--- src/rtl/fetch_pc_ctrl_pkg.sv ---
`default_nettype none
// ============================================================================
// Module      : gpu_pkg
// Description : Shared widths, types and helpers for the fetch PC controller
//               and its SIMT / decode / IBuffer / ICache neighbours.
// Revision    : 1.0  initial release
// ============================================================================
package gpu_pkg;

  localparam int NUM_WARPS = 8;
  localparam int PC_W      = 10;
  localparam int PC_INC    = 4;
  localparam int WARPID_W  = $clog2(NUM_WARPS);
  localparam int TA_W      = NUM_WARPS * PC_W;

  typedef logic [PC_W-1:0]      pc_t;
  typedef logic [WARPID_W-1:0]  wid_t;
  typedef logic [NUM_WARPS-1:0] wmask_t;

  // One fetch request as presented to the instruction cache.
  typedef struct packed {
    logic valid;
    wid_t wid;
    pc_t  pc;
  } fetch_req_t;

  // Extract warp w's target from the packed SIMT target bus.
  function automatic pc_t ta_slice(input logic [TA_W-1:0] ta, input int w);
    return ta[w*PC_W +: PC_W];
  endfunction

endpackage
`default_nettype wire

--- src/rtl/fetch_pc_ctrl_if.sv ---
`default_nettype none
// ============================================================================
// Module      : fetch_pc_ctrl_if
// Description : Bundle of the task-manager launch, SIMT fetch control, decode
//               redirect, IBuffer back-pressure and ICache request signals.
// Revision    : 1.0  initial release
// ============================================================================
interface fetch_pc_ctrl_if;
  import gpu_pkg::*;

  logic                Start_TM_IF;
  wid_t                WarpID_TM_IF;
  pc_t                 StartPC_TM_IF;
  wmask_t              UpdatePC_Qual1_SIMT_IF;
  wmask_t              UpdatePC_Qual2_SIMT_IF;
  wmask_t              Stall_SIMT_IF;
  logic [TA_W-1:0]     TA_SIMT_IF;
  wmask_t              UpdatePC_Qual3_ID_IF;
  pc_t                 TA_ID_IF;
  wmask_t              Exit_ID_IF;
  wmask_t              Full_IB_IF;
  logic                Valid_IF_ICache;
  pc_t                 PC_IF_ICache;
  wid_t                WarpID_IF_ICache;
  wmask_t              Active_IF;

  // Environment side: drives control, observes the fetch request.
  modport master (
    output Start_TM_IF, WarpID_TM_IF, StartPC_TM_IF,
    output UpdatePC_Qual1_SIMT_IF, UpdatePC_Qual2_SIMT_IF, Stall_SIMT_IF, TA_SIMT_IF,
    output UpdatePC_Qual3_ID_IF, TA_ID_IF, Exit_ID_IF, Full_IB_IF,
    input  Valid_IF_ICache, PC_IF_ICache, WarpID_IF_ICache, Active_IF
  );

  // Fetch controller side.
  modport slave (
    input  Start_TM_IF, WarpID_TM_IF, StartPC_TM_IF,
    input  UpdatePC_Qual1_SIMT_IF, UpdatePC_Qual2_SIMT_IF, Stall_SIMT_IF, TA_SIMT_IF,
    input  UpdatePC_Qual3_ID_IF, TA_ID_IF, Exit_ID_IF, Full_IB_IF,
    output Valid_IF_ICache, PC_IF_ICache, WarpID_IF_ICache, Active_IF
  );

endinterface
`default_nettype wire

--- src/rtl/fetch_pc_ctrl_rr_arbiter_8.sv ---
`default_nettype none
// ============================================================================
// Module      : rr_arbiter_8
// Description : Combinational 8-way round-robin pick. Searches upward from
//               the pointer, wrapping 7 -> 0, and returns the first request.
// Revision    : 1.0  initial release
// ============================================================================
module rr_arbiter_8 (
  input  wire logic [7:0] request,
  input  wire logic [2:0] pointer,
  output logic            grant_valid,
  output logic [2:0]      grant_id
);

  logic [15:0] w_dbl;
  logic [7:0]  w_rot;
  logic [2:0]  w_off;

  // Rotate so the pointer position lands at bit 0; the lowest set bit of
  // the rotated vector is then the distance to the winner.
  assign w_dbl = {request, request} >> pointer;
  assign w_rot = w_dbl[7:0];

  // Lowest set bit of the rotated request vector.
  always_comb begin
    w_off = 3'd0;
    for (int i = 7; i >= 0; i--) begin
      if (w_rot[i]) w_off = 3'(i);
    end
  end

  assign grant_valid = |request;
  assign grant_id    = pointer + w_off;

endmodule
`default_nettype wire

--- src/rtl/fetch_pc_ctrl.sv ---
`default_nettype none
// ============================================================================
// Module      : fetch_pc_ctrl
// Description : Per-warp PC and active-bit store. Each cycle one eligible warp
//               is chosen round-robin and its PC is sent to the ICache; PCs
//               follow launch / exit / SIMT redirect / decode redirect /
//               sequential advance, in that priority.
// Revision    : 1.0  initial release
// ============================================================================
module fetch_pc_ctrl
  import gpu_pkg::*;
(
  input  wire logic      clk,
  input  wire logic      rst,
  fetch_pc_ctrl_if.slave bus
);

  pc_t    r_pc [NUM_WARPS];
  wmask_t r_active;
  wid_t   r_ptr;
  logic   r_valid;
  pc_t    r_fpc;
  wid_t   r_fwid;

  wmask_t w_launch;
  wmask_t w_elig;
  wmask_t w_granted;
  logic   w_gvalid;
  wid_t   w_gid;
  pc_t    w_pc_nxt [NUM_WARPS];
  wmask_t w_act_nxt;

  // A warp touched by launch, exit or any redirect this cycle sits out of
  // arbitration so that the PC it would issue is never a stale one.
  for (genvar w = 0; w < NUM_WARPS; w++) begin : g_warp
    assign w_launch[w]  = bus.Start_TM_IF && (bus.WarpID_TM_IF == wid_t'(w));
    assign w_elig[w]    = r_active[w]
                        & ~bus.Stall_SIMT_IF[w]
                        & ~bus.Full_IB_IF[w]
                        & ~bus.UpdatePC_Qual1_SIMT_IF[w]
                        & ~bus.UpdatePC_Qual2_SIMT_IF[w]
                        & ~bus.UpdatePC_Qual3_ID_IF[w]
                        & ~bus.Exit_ID_IF[w]
                        & ~w_launch[w];
    assign w_granted[w] = w_gvalid && (w_gid == wid_t'(w));
  end

  rr_arbiter_8 u_arb (
    .request     (w_elig),
    .pointer     (r_ptr),
    .grant_valid (w_gvalid),
    .grant_id    (w_gid)
  );

  // Next PC and active bit per warp, highest-priority event first.
  always_comb begin
    w_act_nxt = r_active;
    for (int i = 0; i < NUM_WARPS; i++) begin
      w_pc_nxt[i] = r_pc[i];
      if (w_launch[i]) begin
        w_pc_nxt[i]  = bus.StartPC_TM_IF;
        w_act_nxt[i] = 1'b1;
      end else if (bus.Exit_ID_IF[i]) begin
        w_act_nxt[i] = 1'b0;
      end else if (bus.UpdatePC_Qual1_SIMT_IF[i] || bus.UpdatePC_Qual2_SIMT_IF[i]) begin
        w_pc_nxt[i] = ta_slice(bus.TA_SIMT_IF, i);
      end else if (bus.UpdatePC_Qual3_ID_IF[i]) begin
        w_pc_nxt[i] = bus.TA_ID_IF;
      end else if (w_granted[i]) begin
        w_pc_nxt[i] = r_pc[i] + pc_t'(PC_INC);
      end
    end
  end

  // Warp PC and active-bit storage.
  always_ff @(posedge clk or posedge rst) begin
    if (rst) begin
      for (int i = 0; i < NUM_WARPS; i++) r_pc[i] <= '0;
      r_active <= '0;
    end else begin
      for (int i = 0; i < NUM_WARPS; i++) r_pc[i] <= w_pc_nxt[i];
      r_active <= w_act_nxt;
    end
  end

  // Registered fetch request and round-robin pointer; address and warp ID
  // hold across idle cycles so the ICache sees a stable bus.
  always_ff @(posedge clk or posedge rst) begin
    if (rst) begin
      r_valid <= 1'b0;
      r_fpc   <= '0;
      r_fwid  <= '0;
      r_ptr   <= '0;
    end else begin
      r_valid <= w_gvalid;
      if (w_gvalid) begin
        r_fpc  <= r_pc[w_gid];
        r_fwid <= w_gid;
        r_ptr  <= w_gid + wid_t'(1);
      end
    end
  end

  assign bus.Valid_IF_ICache  = r_valid;
  assign bus.PC_IF_ICache     = r_fpc;
  assign bus.WarpID_IF_ICache = r_fwid;
  assign bus.Active_IF        = r_active;

endmodule
`default_nettype wire

--- src/flat_wrapper.sv ---
// flat-port wrapper written by rule: the top's interface ports become plain ports
module fetch_pc_ctrl_flat import gpu_pkg::*;
  (clk, rst, bus_Start_TM_IF, bus_WarpID_TM_IF, bus_StartPC_TM_IF, bus_UpdatePC_Qual1_SIMT_IF, bus_UpdatePC_Qual2_SIMT_IF, bus_Stall_SIMT_IF, bus_TA_SIMT_IF, bus_UpdatePC_Qual3_ID_IF, bus_TA_ID_IF, bus_Exit_ID_IF, bus_Full_IB_IF, bus_Valid_IF_ICache, bus_PC_IF_ICache, bus_WarpID_IF_ICache, bus_Active_IF);
  fetch_pc_ctrl_if bus_i ();
  input  wire logic clk;
  input  wire logic rst;
  input wire logic [$bits(bus_i.Start_TM_IF)-1:0] bus_Start_TM_IF;
  input wire logic [$bits(bus_i.WarpID_TM_IF)-1:0] bus_WarpID_TM_IF;
  input wire logic [$bits(bus_i.StartPC_TM_IF)-1:0] bus_StartPC_TM_IF;
  input wire logic [$bits(bus_i.UpdatePC_Qual1_SIMT_IF)-1:0] bus_UpdatePC_Qual1_SIMT_IF;
  input wire logic [$bits(bus_i.UpdatePC_Qual2_SIMT_IF)-1:0] bus_UpdatePC_Qual2_SIMT_IF;
  input wire logic [$bits(bus_i.Stall_SIMT_IF)-1:0] bus_Stall_SIMT_IF;
  input wire logic [$bits(bus_i.TA_SIMT_IF)-1:0] bus_TA_SIMT_IF;
  input wire logic [$bits(bus_i.UpdatePC_Qual3_ID_IF)-1:0] bus_UpdatePC_Qual3_ID_IF;
  input wire logic [$bits(bus_i.TA_ID_IF)-1:0] bus_TA_ID_IF;
  input wire logic [$bits(bus_i.Exit_ID_IF)-1:0] bus_Exit_ID_IF;
  input wire logic [$bits(bus_i.Full_IB_IF)-1:0] bus_Full_IB_IF;
  output wire logic [$bits(bus_i.Valid_IF_ICache)-1:0] bus_Valid_IF_ICache;
  output wire logic [$bits(bus_i.PC_IF_ICache)-1:0] bus_PC_IF_ICache;
  output wire logic [$bits(bus_i.WarpID_IF_ICache)-1:0] bus_WarpID_IF_ICache;
  output wire logic [$bits(bus_i.Active_IF)-1:0] bus_Active_IF;
  assign bus_i.Start_TM_IF = bus_Start_TM_IF;
  assign bus_i.WarpID_TM_IF = bus_WarpID_TM_IF;
  assign bus_i.StartPC_TM_IF = bus_StartPC_TM_IF;
  assign bus_i.UpdatePC_Qual1_SIMT_IF = bus_UpdatePC_Qual1_SIMT_IF;
  assign bus_i.UpdatePC_Qual2_SIMT_IF = bus_UpdatePC_Qual2_SIMT_IF;
  assign bus_i.Stall_SIMT_IF = bus_Stall_SIMT_IF;
  assign bus_i.TA_SIMT_IF = bus_TA_SIMT_IF;
  assign bus_i.UpdatePC_Qual3_ID_IF = bus_UpdatePC_Qual3_ID_IF;
  assign bus_i.TA_ID_IF = bus_TA_ID_IF;
  assign bus_i.Exit_ID_IF = bus_Exit_ID_IF;
  assign bus_i.Full_IB_IF = bus_Full_IB_IF;
  assign bus_Valid_IF_ICache = bus_i.Valid_IF_ICache;
  assign bus_PC_IF_ICache = bus_i.PC_IF_ICache;
  assign bus_WarpID_IF_ICache = bus_i.WarpID_IF_ICache;
  assign bus_Active_IF = bus_i.Active_IF;
  fetch_pc_ctrl u_core (.clk(clk), .rst(rst), .bus(bus_i));
endmodule
--- config.mk ---
export PLATFORM = ihp-sg13g2
export DESIGN_NAME = fetch_pc_ctrl_flat
export DESIGN_NICKNAME = d
export VERILOG_FILES = /design/src/rtl/fetch_pc_ctrl_pkg.sv /design/src/rtl/fetch_pc_ctrl_if.sv /design/src/rtl/fetch_pc_ctrl_rr_arbiter_8.sv /design/src/rtl/fetch_pc_ctrl.sv /design/src/flat_wrapper.sv
export SDC_FILE = /design/constraint.sdc
export NUM_CORES = 1
export LEC_CHECK = 0
export BUFFER_PORTS_ARGS = -buffer_cell sg13g2_buf_2
export CAP_MARGIN = 25
export CELL_PAD_IN_SITES_DETAIL_PLACEMENT = 1
export CELL_PAD_IN_SITES_GLOBAL_PLACEMENT = 1
export CORE_ASPECT_RATIO = 1.2
export CORE_MARGIN = 20
export CORE_UTILIZATION = 42
export CTS_BUF_LIST = sg13g2_buf_8
export CTS_CLUSTER_SIZE = 5
export DETAILED_ROUTE_END_ITERATION = 10
export GPL_TIMING_DRIVEN = 0
export PLACE_DENSITY_LB_ADDON = 0.1
export RECOVER_POWER = 100
export SLEW_MARGIN = 15
export SYNTH_ARGS = -nofsm -noshare
export SYNTH_HDL_FRONTEND = slang
export SYNTH_HIERARCHICAL = 1
export SYNTH_SLANG_ARGS = --single-unit
--- constraint.sdc ---
create_clock -name clk -period 3.8 [get_ports clk]
set_input_delay 0.95 -clock clk [delete_from_list [all_inputs] [get_ports clk]]
set_output_delay 0.95 -clock clk [all_outputs]
set_load 0.05 [all_outputs]
==> results of run 1 <==
## area by class of cell
cell class | instances | area [um2] | share of cell area
buffer | 126 | 1550 | 0.0765
clock inverter | 7 | 38.1 | 0.00188
multi-input combinational | 862 | 10000 | 0.494
timing repair buffer | 302 | 2920 | 0.144
inverter | 38 | 207 | 0.0102
sequential | 105 | 5140 | 0.254
clock buffer | 17 | 401 | 0.0198
## cells in the mapped netlist, types with 21 or more instances
master	count
o21ai_1	142
a21oi_1	107
dfrbpq_1	105
nand2_1	98
mux2_1	66
nor2_1	60
buf_1	58
a221oi_1	41
inv_1	38
xnor2_1	36
a21o_1	31
buf_2	30
and2_1	26
buf_8	24
mux4_1	24
nand2b_1	23
nor2b_1	23
nor3_1	23
a22oi_1	21
nand3_1	21
## power breakdown
group	internal [mW]	switching, mW
Clock	0.333	0.314
Combinational	1.50	1.47
Sequential	1.75	0.123
Total	3.59	1.91
## stage by stage
stage	setup slack, ns	instance area, um2	std cells	hold slack [ns]	power, mW
3_5_place_dp	-1.51	18600	1353	0.286	4.59
2_1_floorplan	0.140	16700	1132	0.274	3.86
5_1_grt	-0.0977	20300	1457	0.321	5.71
6_report	0.0492	20300	1457	0.297	5.50
4_1_cts	0.0000235	19500	1410	0.298	5.32
3_3_place_gp	-0.904	18000	1276	0.284	4.47
## repair_timing
item / 4_1_cts / 5_1_grt
endpoints found under the hold margin: 0 / 0
pin swaps: 19 / 37
setup endpoints to repair: 80 / 74
gates resized for setup: 43 / 56
setup buffers: 33 / 49
## worst max-delay path: cells and delay by family
kind,cells,cell delay [ns]
xor gates and xnor gates,1,0.15
AOI/OAI and AO/OA,8,1.05
muxes,1,0.15
buffers and inverters,11,0.96
and+or+nand+nor,8,0.62
## cell usage in the layout (no fill, tap or decap), types with 7 or more instances in the layout
master / instances
nand4_1: 17
nand3_1: 21
and3_1: 9
mux2_1: 65
nand2_1: 91
xnor2_1: 36
a21o_1: 31
and4_1: 10
buf_1: 177
nand2b_1: 20
buf_2: 186
and2_1: 21
nor3_2: 8
a221oi_1: 41
buf_8: 58
or2_1: 14
xor2_1: 15
inv_1: 45
buf_4: 18
mux4_1: 24
o21ai_1: 142
a21oi_1: 102
dfrbpq_1: 105
nor2_1: 58
nand2_2: 8
nor3_1: 22
nor2b_2: 14
nor4_2: 7
nor2b_1: 19
a21oi_2: 14
a22oi_1: 21
## registers in the layout, indices dropped and copies added (netlist names)
name,count
u_core/r_ptr,3
u_core/bus.WarpID_IF_ICache,3
u_core/bus.PC_IF_ICache,10
u_core/bus.Active_IF,8
u_core/bus.Valid_IF_ICache,1
u_core/r_pc,80
## logic make-up (layout without fill, tap and decap cells)
group           after synthesis  count (layout)  share of synthesized area
buf+inv                     165             490                      0.104
compound gates              352             352                      0.217
simple gates                368             368                      0.199
xor+xnor                     51              51                     0.0443
flops                       105             105                      0.308
mux                          91              91                      0.128
## path summary, 6_finish.rpt
| kind | to | slack, ns |
|---|---|---|
| worst min-delay path | u_core/bus.PC_IF_ICache[0]$_DFFE_PP0P_ | 0.30 |
| worst min register to register | u_core/bus.PC_IF_ICache[0]$_DFFE_PP0P_ | 0.30 |
| worst max register to register | u_core/r_pc[5]$_DFFE_PP0P_ | 0.44 |
| max in group asynchronous | u_core/r_pc[22]$_DFFE_PP0P_ | 2.01 |
| worst max-delay path | u_core/r_pc[5]$_DFFE_PP0P_ | 0.05 |
| min in group asynchronous | u_core/r_pc[40]$_DFFE_PP0P_ | 1.36 |
## routing by layer
metal	GRT usage	vias up	wire length, um
Metal5	0	-	23
Metal2	0.341	5021	30400
Metal4	0.0102	4	3660
Metal3	0.189	418	23500
Metal1	-	4792	-
==> summary.txt, run 1 <==
Post-Syn Area = 0.0167 mm2
Max_cap viols = 0
Final Hold Vio Count = 0
YS warnings = 5
CP peak stage delay = 0.24 ns
Max-fanout violation count = 1
Worst slew pin tran = 0.471 ns
Setup TNS = 0 ns
RSZ-0062 raised after global routing = true
Starting Density = 0.427
Primary FF master, synth = dfrbpq_1
Crit. End Element = flop
Required @ worst endpoint = 3.93 ns
Pin count of the biggest net entering global routing = 17
Dpl hpwl = 44200 um
Num CTS Buffers = 17
Layout Area Growth over Synthesis = 21.3%
Avg Cell Area, Syn = 14.8 um2
Placeable core area = 0.0392 mm2
Root buffer cell = buf_8
IO buf count = 144
Crit path launch = bus_Start_TM_IF
TritonCTS clock tree = done
Final period util = 0.987
Synth top area share = 0.308
PwrDens = 271 mW/mm2
Hold path start = u_core/bus.PC_IF_ICache[0]$_DFFE_PP0P_
Die Wd = 222 um
Skew final = 0.00699 ns
Post-Syn Nets = 1286
Vias per cell = 7.02
Nets = 1606
Vias in the first global route = 10000
WP data arrival = 3.88 ns
Cells after Synth = 1132
Antenna viol nets, final = 0
Diodes inserted = 0
Wirelength, routed = 57600 um
Clock Latency Late Sink = 0.25 ns
Final setup viols = 0
Tapcell Cnt = 0
Max-slew violations = 0
Fill cells = 2774
Total Routing Usage GR = 0.131
Cts-stage hold buffer count = 0
Core Rows = 57
Antenna violations before repair = 0
Crit Path Class = primary input to flop
Via count = 10200
CTS clk-pin slew, worst paths = 0.03 ns
Slowest CP cell = a221oi_1
Leak = 1170 nW
R2R cell count = 22
Die height = 259 um
Max H-tree Level = 4
GRT Residual Overflow = 0
Final RePlAce weighted congestion = 0.520
Failing checks = fanout limit
Reg-to-reg startpoint = u_core/r_ptr[1]$_DFFE_PP0P_
Routed wire per std cell = 39.5 um
VDD IR max = 4.93 mV
Top post-synthesis cells by area = dfrbpq_1 (31%), o21ai_1 (7.7%), mux2_1 (7.2%)
Minimum clock period = 3.75 ns
Worst hold path depth = 2
Flop and latch count out of synthesis = 105
Worst-path maximum fanout = 8
I/O pins = 176
Distinct cells, synth = 40
Proportion of layout cells with a drive suffix above 1 = 0.232
Fin util = 0.517
Fmax = 267 MHz
First-pass GRT wire length = 81100 um
Clock tree buffer depth = 2
Rel. slew slack = 0.812
Synth area leader = dfrbpq_1
Hold crit path type = flop to flop
Critical Path Start Type = primary input
First-pass DRT Iterations = 5
Sink Count = 105
Register area share after synthesis = 0.308
Post-route DRC violation count = 0
1st-iter DRT viols = 879
Status = finished with violations
Die area = 0.0574 mm2
Cell mode on critical path = buf_8
No activity file was read; power rests on OpenSTA's default activity.
==> run 2: changes to the inputs <==
--- a/config.mk
+++ b/config.mk
@@ -11,15 +11,14 @@
 export CELL_PAD_IN_SITES_GLOBAL_PLACEMENT = 1
 export CORE_ASPECT_RATIO = 1.2
 export CORE_MARGIN = 20
-export CORE_UTILIZATION = 42
+export CORE_UTILIZATION = 41
 export CTS_BUF_LIST = sg13g2_buf_8
 export CTS_CLUSTER_SIZE = 5
 export DETAILED_ROUTE_END_ITERATION = 10
 export GPL_TIMING_DRIVEN = 0
 export PLACE_DENSITY_LB_ADDON = 0.1
 export RECOVER_POWER = 100
-export SLEW_MARGIN = 15
+export SLEW_MARGIN = 20
 export SYNTH_ARGS = -nofsm -noshare
 export SYNTH_HDL_FRONTEND = slang
-export SYNTH_HIERARCHICAL = 1
 export SYNTH_SLANG_ARGS = --single-unit
==> summary.txt, run 2 <==
Skew final = 0.00960 ns
Post-synth top cells = a21oi_1 (241), nor2_1 (218), mux2_1 (113)
Clock power share = 0.137
R2R setup slack = 0.76 ns
YS warnings = 1
Top post-synthesis cells by area = dfrbpq_1 (29%), a21oi_1 (12%), mux2_1 (12%)
First-pass DRT Iterations = 5
Reg-to-reg startpoint = u_core.r_ptr[2]$_DFFE_PP0P_
Routed wire per std cell = 38.2 um
Clock Latency Late Sink = 0.25 ns
CP peak stage delay = 0.21 ns
Top-count cell post-synth = a21oi_1
1st-iter DRT viols = 731
TritonCTS clock tree = done
Post-route DRC violation count = 0
RSZ-0062 raised after global routing = false
Max H-tree Level = 4
CTS clk-pin slew, worst paths = 0.04 ns
Leak = 1320 nW
Die Wd = 229 um
IO buf count = 147
RR Endpoint = u_core.bus.PC_IF_ICache[2]$_DFFE_PP0P_
Comb pwr share = 0.464
Dpl hpwl = 48600 um
WP data arrival = 3.83 ns
Cells along the critical path = buf_2, and2_1, buf_1, buf_2, nand2_1, buf_1, buf_2, a221oi_1, o21ai_1, and4_1, or4_1, a21o_1, buf_2, buf_8, buf_2, mux2_1, buf_8, buf_2, buf_4, buf_2, a221oi_1, a221oi_1, nand3b_1
Register area share after synthesis = 0.293
GRT Residual Overflow = 0
Post-Syn Area = 0.0176 mm2
Final setup viols = 0
Cell mode on critical path = buf_2
Critical Path Start Type = primary input
Final Hold Vio Count = 0
Tapcell Cnt = 0
Cts-stage hold buffer count = 0
Cells after Synth = 1342
I/O pins = 176
Switching Fraction = 0.359
Placeable core area = 0.0421 mm2
Final period util = 0.974
Distinct cells, synth = 34
Rel. slew slack = 0.800
Most frequent cells in the layout = a21oi_1 (243), nor2_1 (218), buf_1 (215)
Diodes inserted = 0
Core Rows = 59
Largest reg by FF count = u_core.r_pc
Required @ worst endpoint = 3.93 ns
Dpl cell area = 0.0195 mm2
Max FFs per register = 80
Sink Count = 105
Nets = 1756
Status = finished with violations
Wirelength, routed = 61400 um
Starting Density = 0.417
Post-Syn Nets = 1496
Crit. End Element = flop
Internal power = 3.03 mW
Slowest CP cell = or4_1
Num CTS Buffers = 17
Worst slew pin tran = 0.500 ns
Vias per cell = 6.77
Die area = 0.0610 mm2
Synth top area share = 0.293
CP Buf/Inv Count = 12
Post-Place Setup Slack = -0.587 ns
Proportion of layout cells with a drive suffix above 1 = 0.128
Flop and latch count out of synthesis = 105
Die height = 267 um
Hold crit path type = flop to flop
Minimum clock period = 3.70 ns
Failing checks = fanout limit
CP delay by family, top = buffers and inverters
Hold path start = u_core.bus.WarpID_IF_ICache[1]$_DFFE_PP0P_
Switch Pwr = 1.69 mW
Worst hold path depth = 2
R2R cell count = 20
Clock tree buffer depth = 2
Root buffer cell = buf_8
Final Instance Area = 0.0199 mm2
Antenna violations before repair = 0
Pin count of the biggest net entering global routing = 17
Via count = 10900
First-pass GRT wire length = 87700 um
Max-fanout violation count = 1
Max-slew violations = 0
Worst-path maximum fanout = 8
Antenna viol nets, final = 0
Total Routing Usage GR = 0.131
Max_cap viols = 0
Synth area leader = dfrbpq_1
WHS Endpoint = u_core.bus.WarpID_IF_ICache[1]$_DFFE_PP0P_
PwrDens = 237 mW/mm2
Primary FF master, synth = dfrbpq_1
Fin util = 0.474
Leading cell type in the layout, fill and taps excluded = a21oi_1
Sequential cell fraction of total power = 0.399
Crit Path Class = primary input to flop
Final WS setup = 0.0984 ns
Fmax = 270 MHz
Vias in the first global route = 10900
VDD IR max = 4.88 mV
Final RePlAce weighted congestion = 0.533
Avg Cell Area, Syn = 13.1 um2
Layout Area Growth over Synthesis = 13.6%
## run 2: area by class of cell
type / count / area [um2]
Fill cell: 3147 / 22100
Multi-Input combinational cell: 1053 / 10900
Sequential cell: 105 / 5140
Timing Repair Buffer: 241 / 2010
Buffer: 145 / 1260
Clock buffer: 17 / 401
Inverter: 39 / 212
Clock inverter: 7 / 38.1
## run 2: power by group through the flow
| stage | Clock, mW | Combinational, mW | Sequential, mW |
|---|---|---|---|
| global placement | 0 | 2.04 | 1.91 |
| finish | 0.645 | 2.19 | 1.88 |
| floorplan | 0 | 1.41 | 1.95 |
| global route | 0.680 | 2.35 | 1.90 |
| CTS | 0.648 | 2.18 | 1.88 |
| detailed placement | 0 | 2.16 | 1.90 |
## run 2: cells by family (layout without fill, tap and decap cells)
logic type	Yosys count	in the layout	share of synthesized area
AND/OR/NAND/NOR	535	535	0.261
buffers and inverters	184	449	0.0862
AO/OA/AOI/OAI	346	346	0.194
multiplexers	113	113	0.117
XOR/XNOR	59	59	0.0488
flip-flops	105	105	0.293
## run 2: worst min-delay path, cell delays in order (launching register included)
cell and delay (ns):
dfrbpq_1 0.18, nand2_1 0.04, o21ai_1 0.04
## run 2: how the worst max path moves through the flow
stage                                                  end  depth (start not counted)  slack (ns)                        start
detailed placement  u_core.bus.PC_IF_ICache[0]$_DFFE_PP0P_                         21       -0.59              bus_Start_TM_IF
global placement       u_core.bus.Active_IF[7]$_DFFE_PP0P_                          2       -0.16                          rst
CTS                 u_core.bus.PC_IF_ICache[0]$_DFFE_PP0P_                         21        0.06  bus_UpdatePC_Qual3_ID_IF[0]
global route        u_core.bus.PC_IF_ICache[1]$_DFFE_PP0P_                         21      0.0006              bus_Start_TM_IF
floorplan                      u_core.r_pc[36]$_DFFE_PP0P_                         16        0.78  bus_UpdatePC_Qual3_ID_IF[5]
finish              u_core.bus.PC_IF_ICache[2]$_DFFE_PP0P_                         23         0.1              bus_Start_TM_IF
## run 2: stage by stage
step	power, mW	hold slack [ns]	instances	setup TNS [ns]
6_report	4.72	0.288	1607	0
5_1_grt	4.93	0.306	1607	0
4_1_cts	4.71	0.292	1607	0
3_5_place_dp	4.06	0.282	1579	-17.85
3_3_place_gp	3.95	0.276	1489	-11.67
2_1_floorplan	3.36	0.299	1342	0
## run 2: repair_timing
item	CTS	global route
cloned	0	0
gates resized for setup	10	4
endpoints found under the setup margin	35	22
setup buffers	4	0
endpoints found under the hold margin	0	0
pin swaps	3	0
## run 2: layer usage
metal,part of all wire,vias up,global-route usage,wire length [um]
Metal1,-,5234,-,-
Metal2,0.50,5267,0.319,30500
Metal3,0.46,364,0.213,28300
Metal4,0.042,8,0.00112,2570
Metal5,0.00051,-,0,31
==> run 3: changes to the inputs <==
==> constraint.sdc (replaced) <==
create_clock -name clk -period 3.8 [get_ports clk]
set_input_delay 0.76 -clock clk [delete_from_list [all_inputs] [get_ports clk]]
set_output_delay 0.76 -clock clk [all_outputs]
set_load 0.05 [all_outputs]
==> summary.txt, run 3 (same netlist as run 2, synthesis figures left out) <==
Max FFs per register = 80
VDD IR max = 7.03 mV
Dpl hpwl = 48600 um
First-pass GRT wire length = 87600 um
PwrDens = 236 mW/mm2
Rel. slew slack = 0.803
Worst hold path depth = 2
Leading cell type in the layout, fill and taps excluded = a21oi_1
Sequential cell fraction of total power = 0.399
Internal power = 3.02 mW
WL Metal3 = 28200 um
Final Hold Vio Count = 0
Sink Count = 105
Clock tree buffer depth = 2
Fill cells = 3142
Comb pwr share = 0.463
Diodes inserted = 0
Starting Density = 0.417
R2R cell count = 20
Vias per cell = 6.76
Minimum clock period = 3.71 ns
Fin util = 0.475
Routed wire per std cell = 38.2 um
Placeable core area = 0.0421 mm2
Max layer used = Metal5
Tapcell Cnt = 0
Final setup viols = 0
1st-iter DRT viols = 743
Via count = 10900
CTS clk-pin slew, worst paths = 0.04 ns
Metal4 wire length = 2690 um
Worst slew pin tran = 0.495 ns
Max-slew violations = 0
Setup TNS = 0 ns
Stages on worst setup path = 21
I/O pins = 176
Proportion of layout cells with a drive suffix above 1 = 0.130
Dpl cell area = 0.0195 mm2
Max-fanout violation count = 1
Skew final = 0.0120 ns
Antenna violations before repair = 0
Metal2 WL = 30300 um
Total Routing Usage GR = 0.131
Hold crit path type = flop to flop
Area of the multi-input gates = 0.0109 mm2
Num CTS Buffers = 17
GRT Residual Overflow = 0
Worst-path maximum fanout = 8
Most frequent cells in the layout = a21oi_1 (241), nor2_1 (218), buf_1 (214)
Vias in the first global route = 10900
Die height = 267 um
Core Rows = 59
Final period util = 0.975
Largest reg by FF count = u_core.r_pc
WP data arrival = 3.83 ns
CP Buf/Inv Count = 10
Post-route DRC violation count = 0
Switch Pwr = 1.69 mW
Fmax = 270 MHz
Crit. End Element = flop
Nets = 1755
Crit Path Class = primary input to flop
Die area = 0.0610 mm2
First-pass DRT Iterations = 4
Clock Latency Late Sink = 0.25 ns
RSZ-0062 raised after global routing = false
Final Instance Area = 0.0200 mm2
Clock power share = 0.137
Final RePlAce weighted congestion = 0.533
Cell mode on critical path = buf_1
Root buffer cell = buf_8
Switching Fraction = 0.359
Seq. cell area = 0.00514 mm2
Max_cap viols = 0
Layout Area Growth over Synthesis = 13.8%
Cts-stage hold buffer count = 0
Wirelength, routed = 61300 um
Antenna viol nets, final = 0
Failing checks = fanout limit
Die Wd = 229 um
Critical Path Start Type = primary input
CP delay by family, top = buffers and inverters
Pin count of the biggest net entering global routing = 17
Slowest CP cell = or3_2
Max H-tree Level = 4
Required @ worst endpoint = 3.93 ns
IO buf count = 147
CP peak stage delay = 0.27 ns
Cells along the critical path = buf_1, or3_2, a21oi_1, buf_2, buf_1, a221oi_1, nor4_1, and4_1, or4_1, a21o_1, buf_2, buf_8, buf_1, mux2_1, buf_8, buf_2, buf_4, buf_1, a221oi_1, a221oi_1, nand3b_1
Leak = 1320 nW
Hold WS = 0.287 ns
Status = finished with violations
TritonCTS clock tree = done
[run 3: changes by cell type in the layout (fill, tap and decap cells not counted), sizes merged]
cell / delta
buf: -1
[run 3: worst reg2reg max path, stage by stage (launching register included)]
cell      delay (ns)
dfrbpq_1        0.17
buf_2           0.12
buf_1           0.11
buf_1           0.18
buf_1           0.14
buf_1           0.22
a221oi_1        0.16
nand3b_1        0.13
nand4_1         0.20
a21o_1          0.16
buf_2           0.09
buf_8           0.08
buf_1           0.17
mux2_1          0.19
buf_8           0.08
buf_2           0.13
buf_4           0.13
buf_1           0.19
a221oi_1        0.15
a221oi_1        0.15
nand3b_1        0.11
[run 3: metrics by stage]
| stage | worst slack [ns] | cells | total power [mW] |
|---|---|---|---|
| after floorplan | 0.975 | 1342 | 3.36 |
| after global placement | 0.0326 | 1489 | 3.95 |
| after detailed placement | -0.397 | 1579 | 4.06 |
| after CTS | 0.00731 | 1603 | 4.70 |
| after global routing | 0.0000666 | 1606 | 4.93 |
| final | 0.0931 | 1606 | 4.72 |
[run 3: what timing repair did]
item	4_1_cts	5_1_grt
setup buffers	0	3
gates resized for setup	2	9
pin swaps	0	3
hold endpoints to repair	0	0
setup endpoints to repair	11	34
[run 3: per-layer routing]
layer,up-vias,GRT usage
Metal1,5226,-
Metal2,5285,0.317
Metal3,336,0.213
Metal4,9,0.00225
Metal5,-,0
[run 3: power by group through the flow]
stage / combinational, mW / sequential (mW) / clock, mW
3_3_place_gp: 2.04 / 1.91 / 0
4_1_cts: 2.17 / 1.88 / 0.648
6_report: 2.19 / 1.88 / 0.648
2_1_floorplan: 1.41 / 1.95 / 0
3_5_place_dp: 2.16 / 1.90 / 0
5_1_grt: 2.35 / 1.90 / 0.680
[run 3: path summary, 6_finish.rpt]
check,startpoint,endpoint,slack [ns]
max in group asynchronous,rst,u_core.r_pc[18]$_DFFE_PP0P_,2.05
setup / recovery,bus_UpdatePC_Qual3_ID_IF[0],u_core.bus.PC_IF_ICache[2]$_DFFE_PP0P_,0.09
hold / removal,u_core.bus.WarpID_IF_ICache[1]$_DFFE_PP0P_,u_core.bus.WarpID_IF_ICache[1]$_DFFE_PP0P_,0.29
hold reg to reg,u_core.bus.WarpID_IF_ICache[1]$_DFFE_PP0P_,u_core.bus.WarpID_IF_ICache[1]$_DFFE_PP0P_,0.29
min in group asynchronous,rst,u_core.r_pc[29]$_DFFE_PP0P_,1.04
setup reg to reg,u_core.r_ptr[2]$_DFFE_PP0P_,u_core.bus.PC_IF_ICache[2]$_DFFE_PP0P_,0.63
[run 3: layout make-up]
type / instances / share of cell area
plain buffers: 145 / 0.0648
repair buffers: 240 / 0.0996
clock buffers: 17 / 0.0201
inverters: 39 / 0.0106
flip-flops and latches: 105 / 0.257
clock inverters: 7 / 0.00191
multi-input cells: 1053 / 0.546
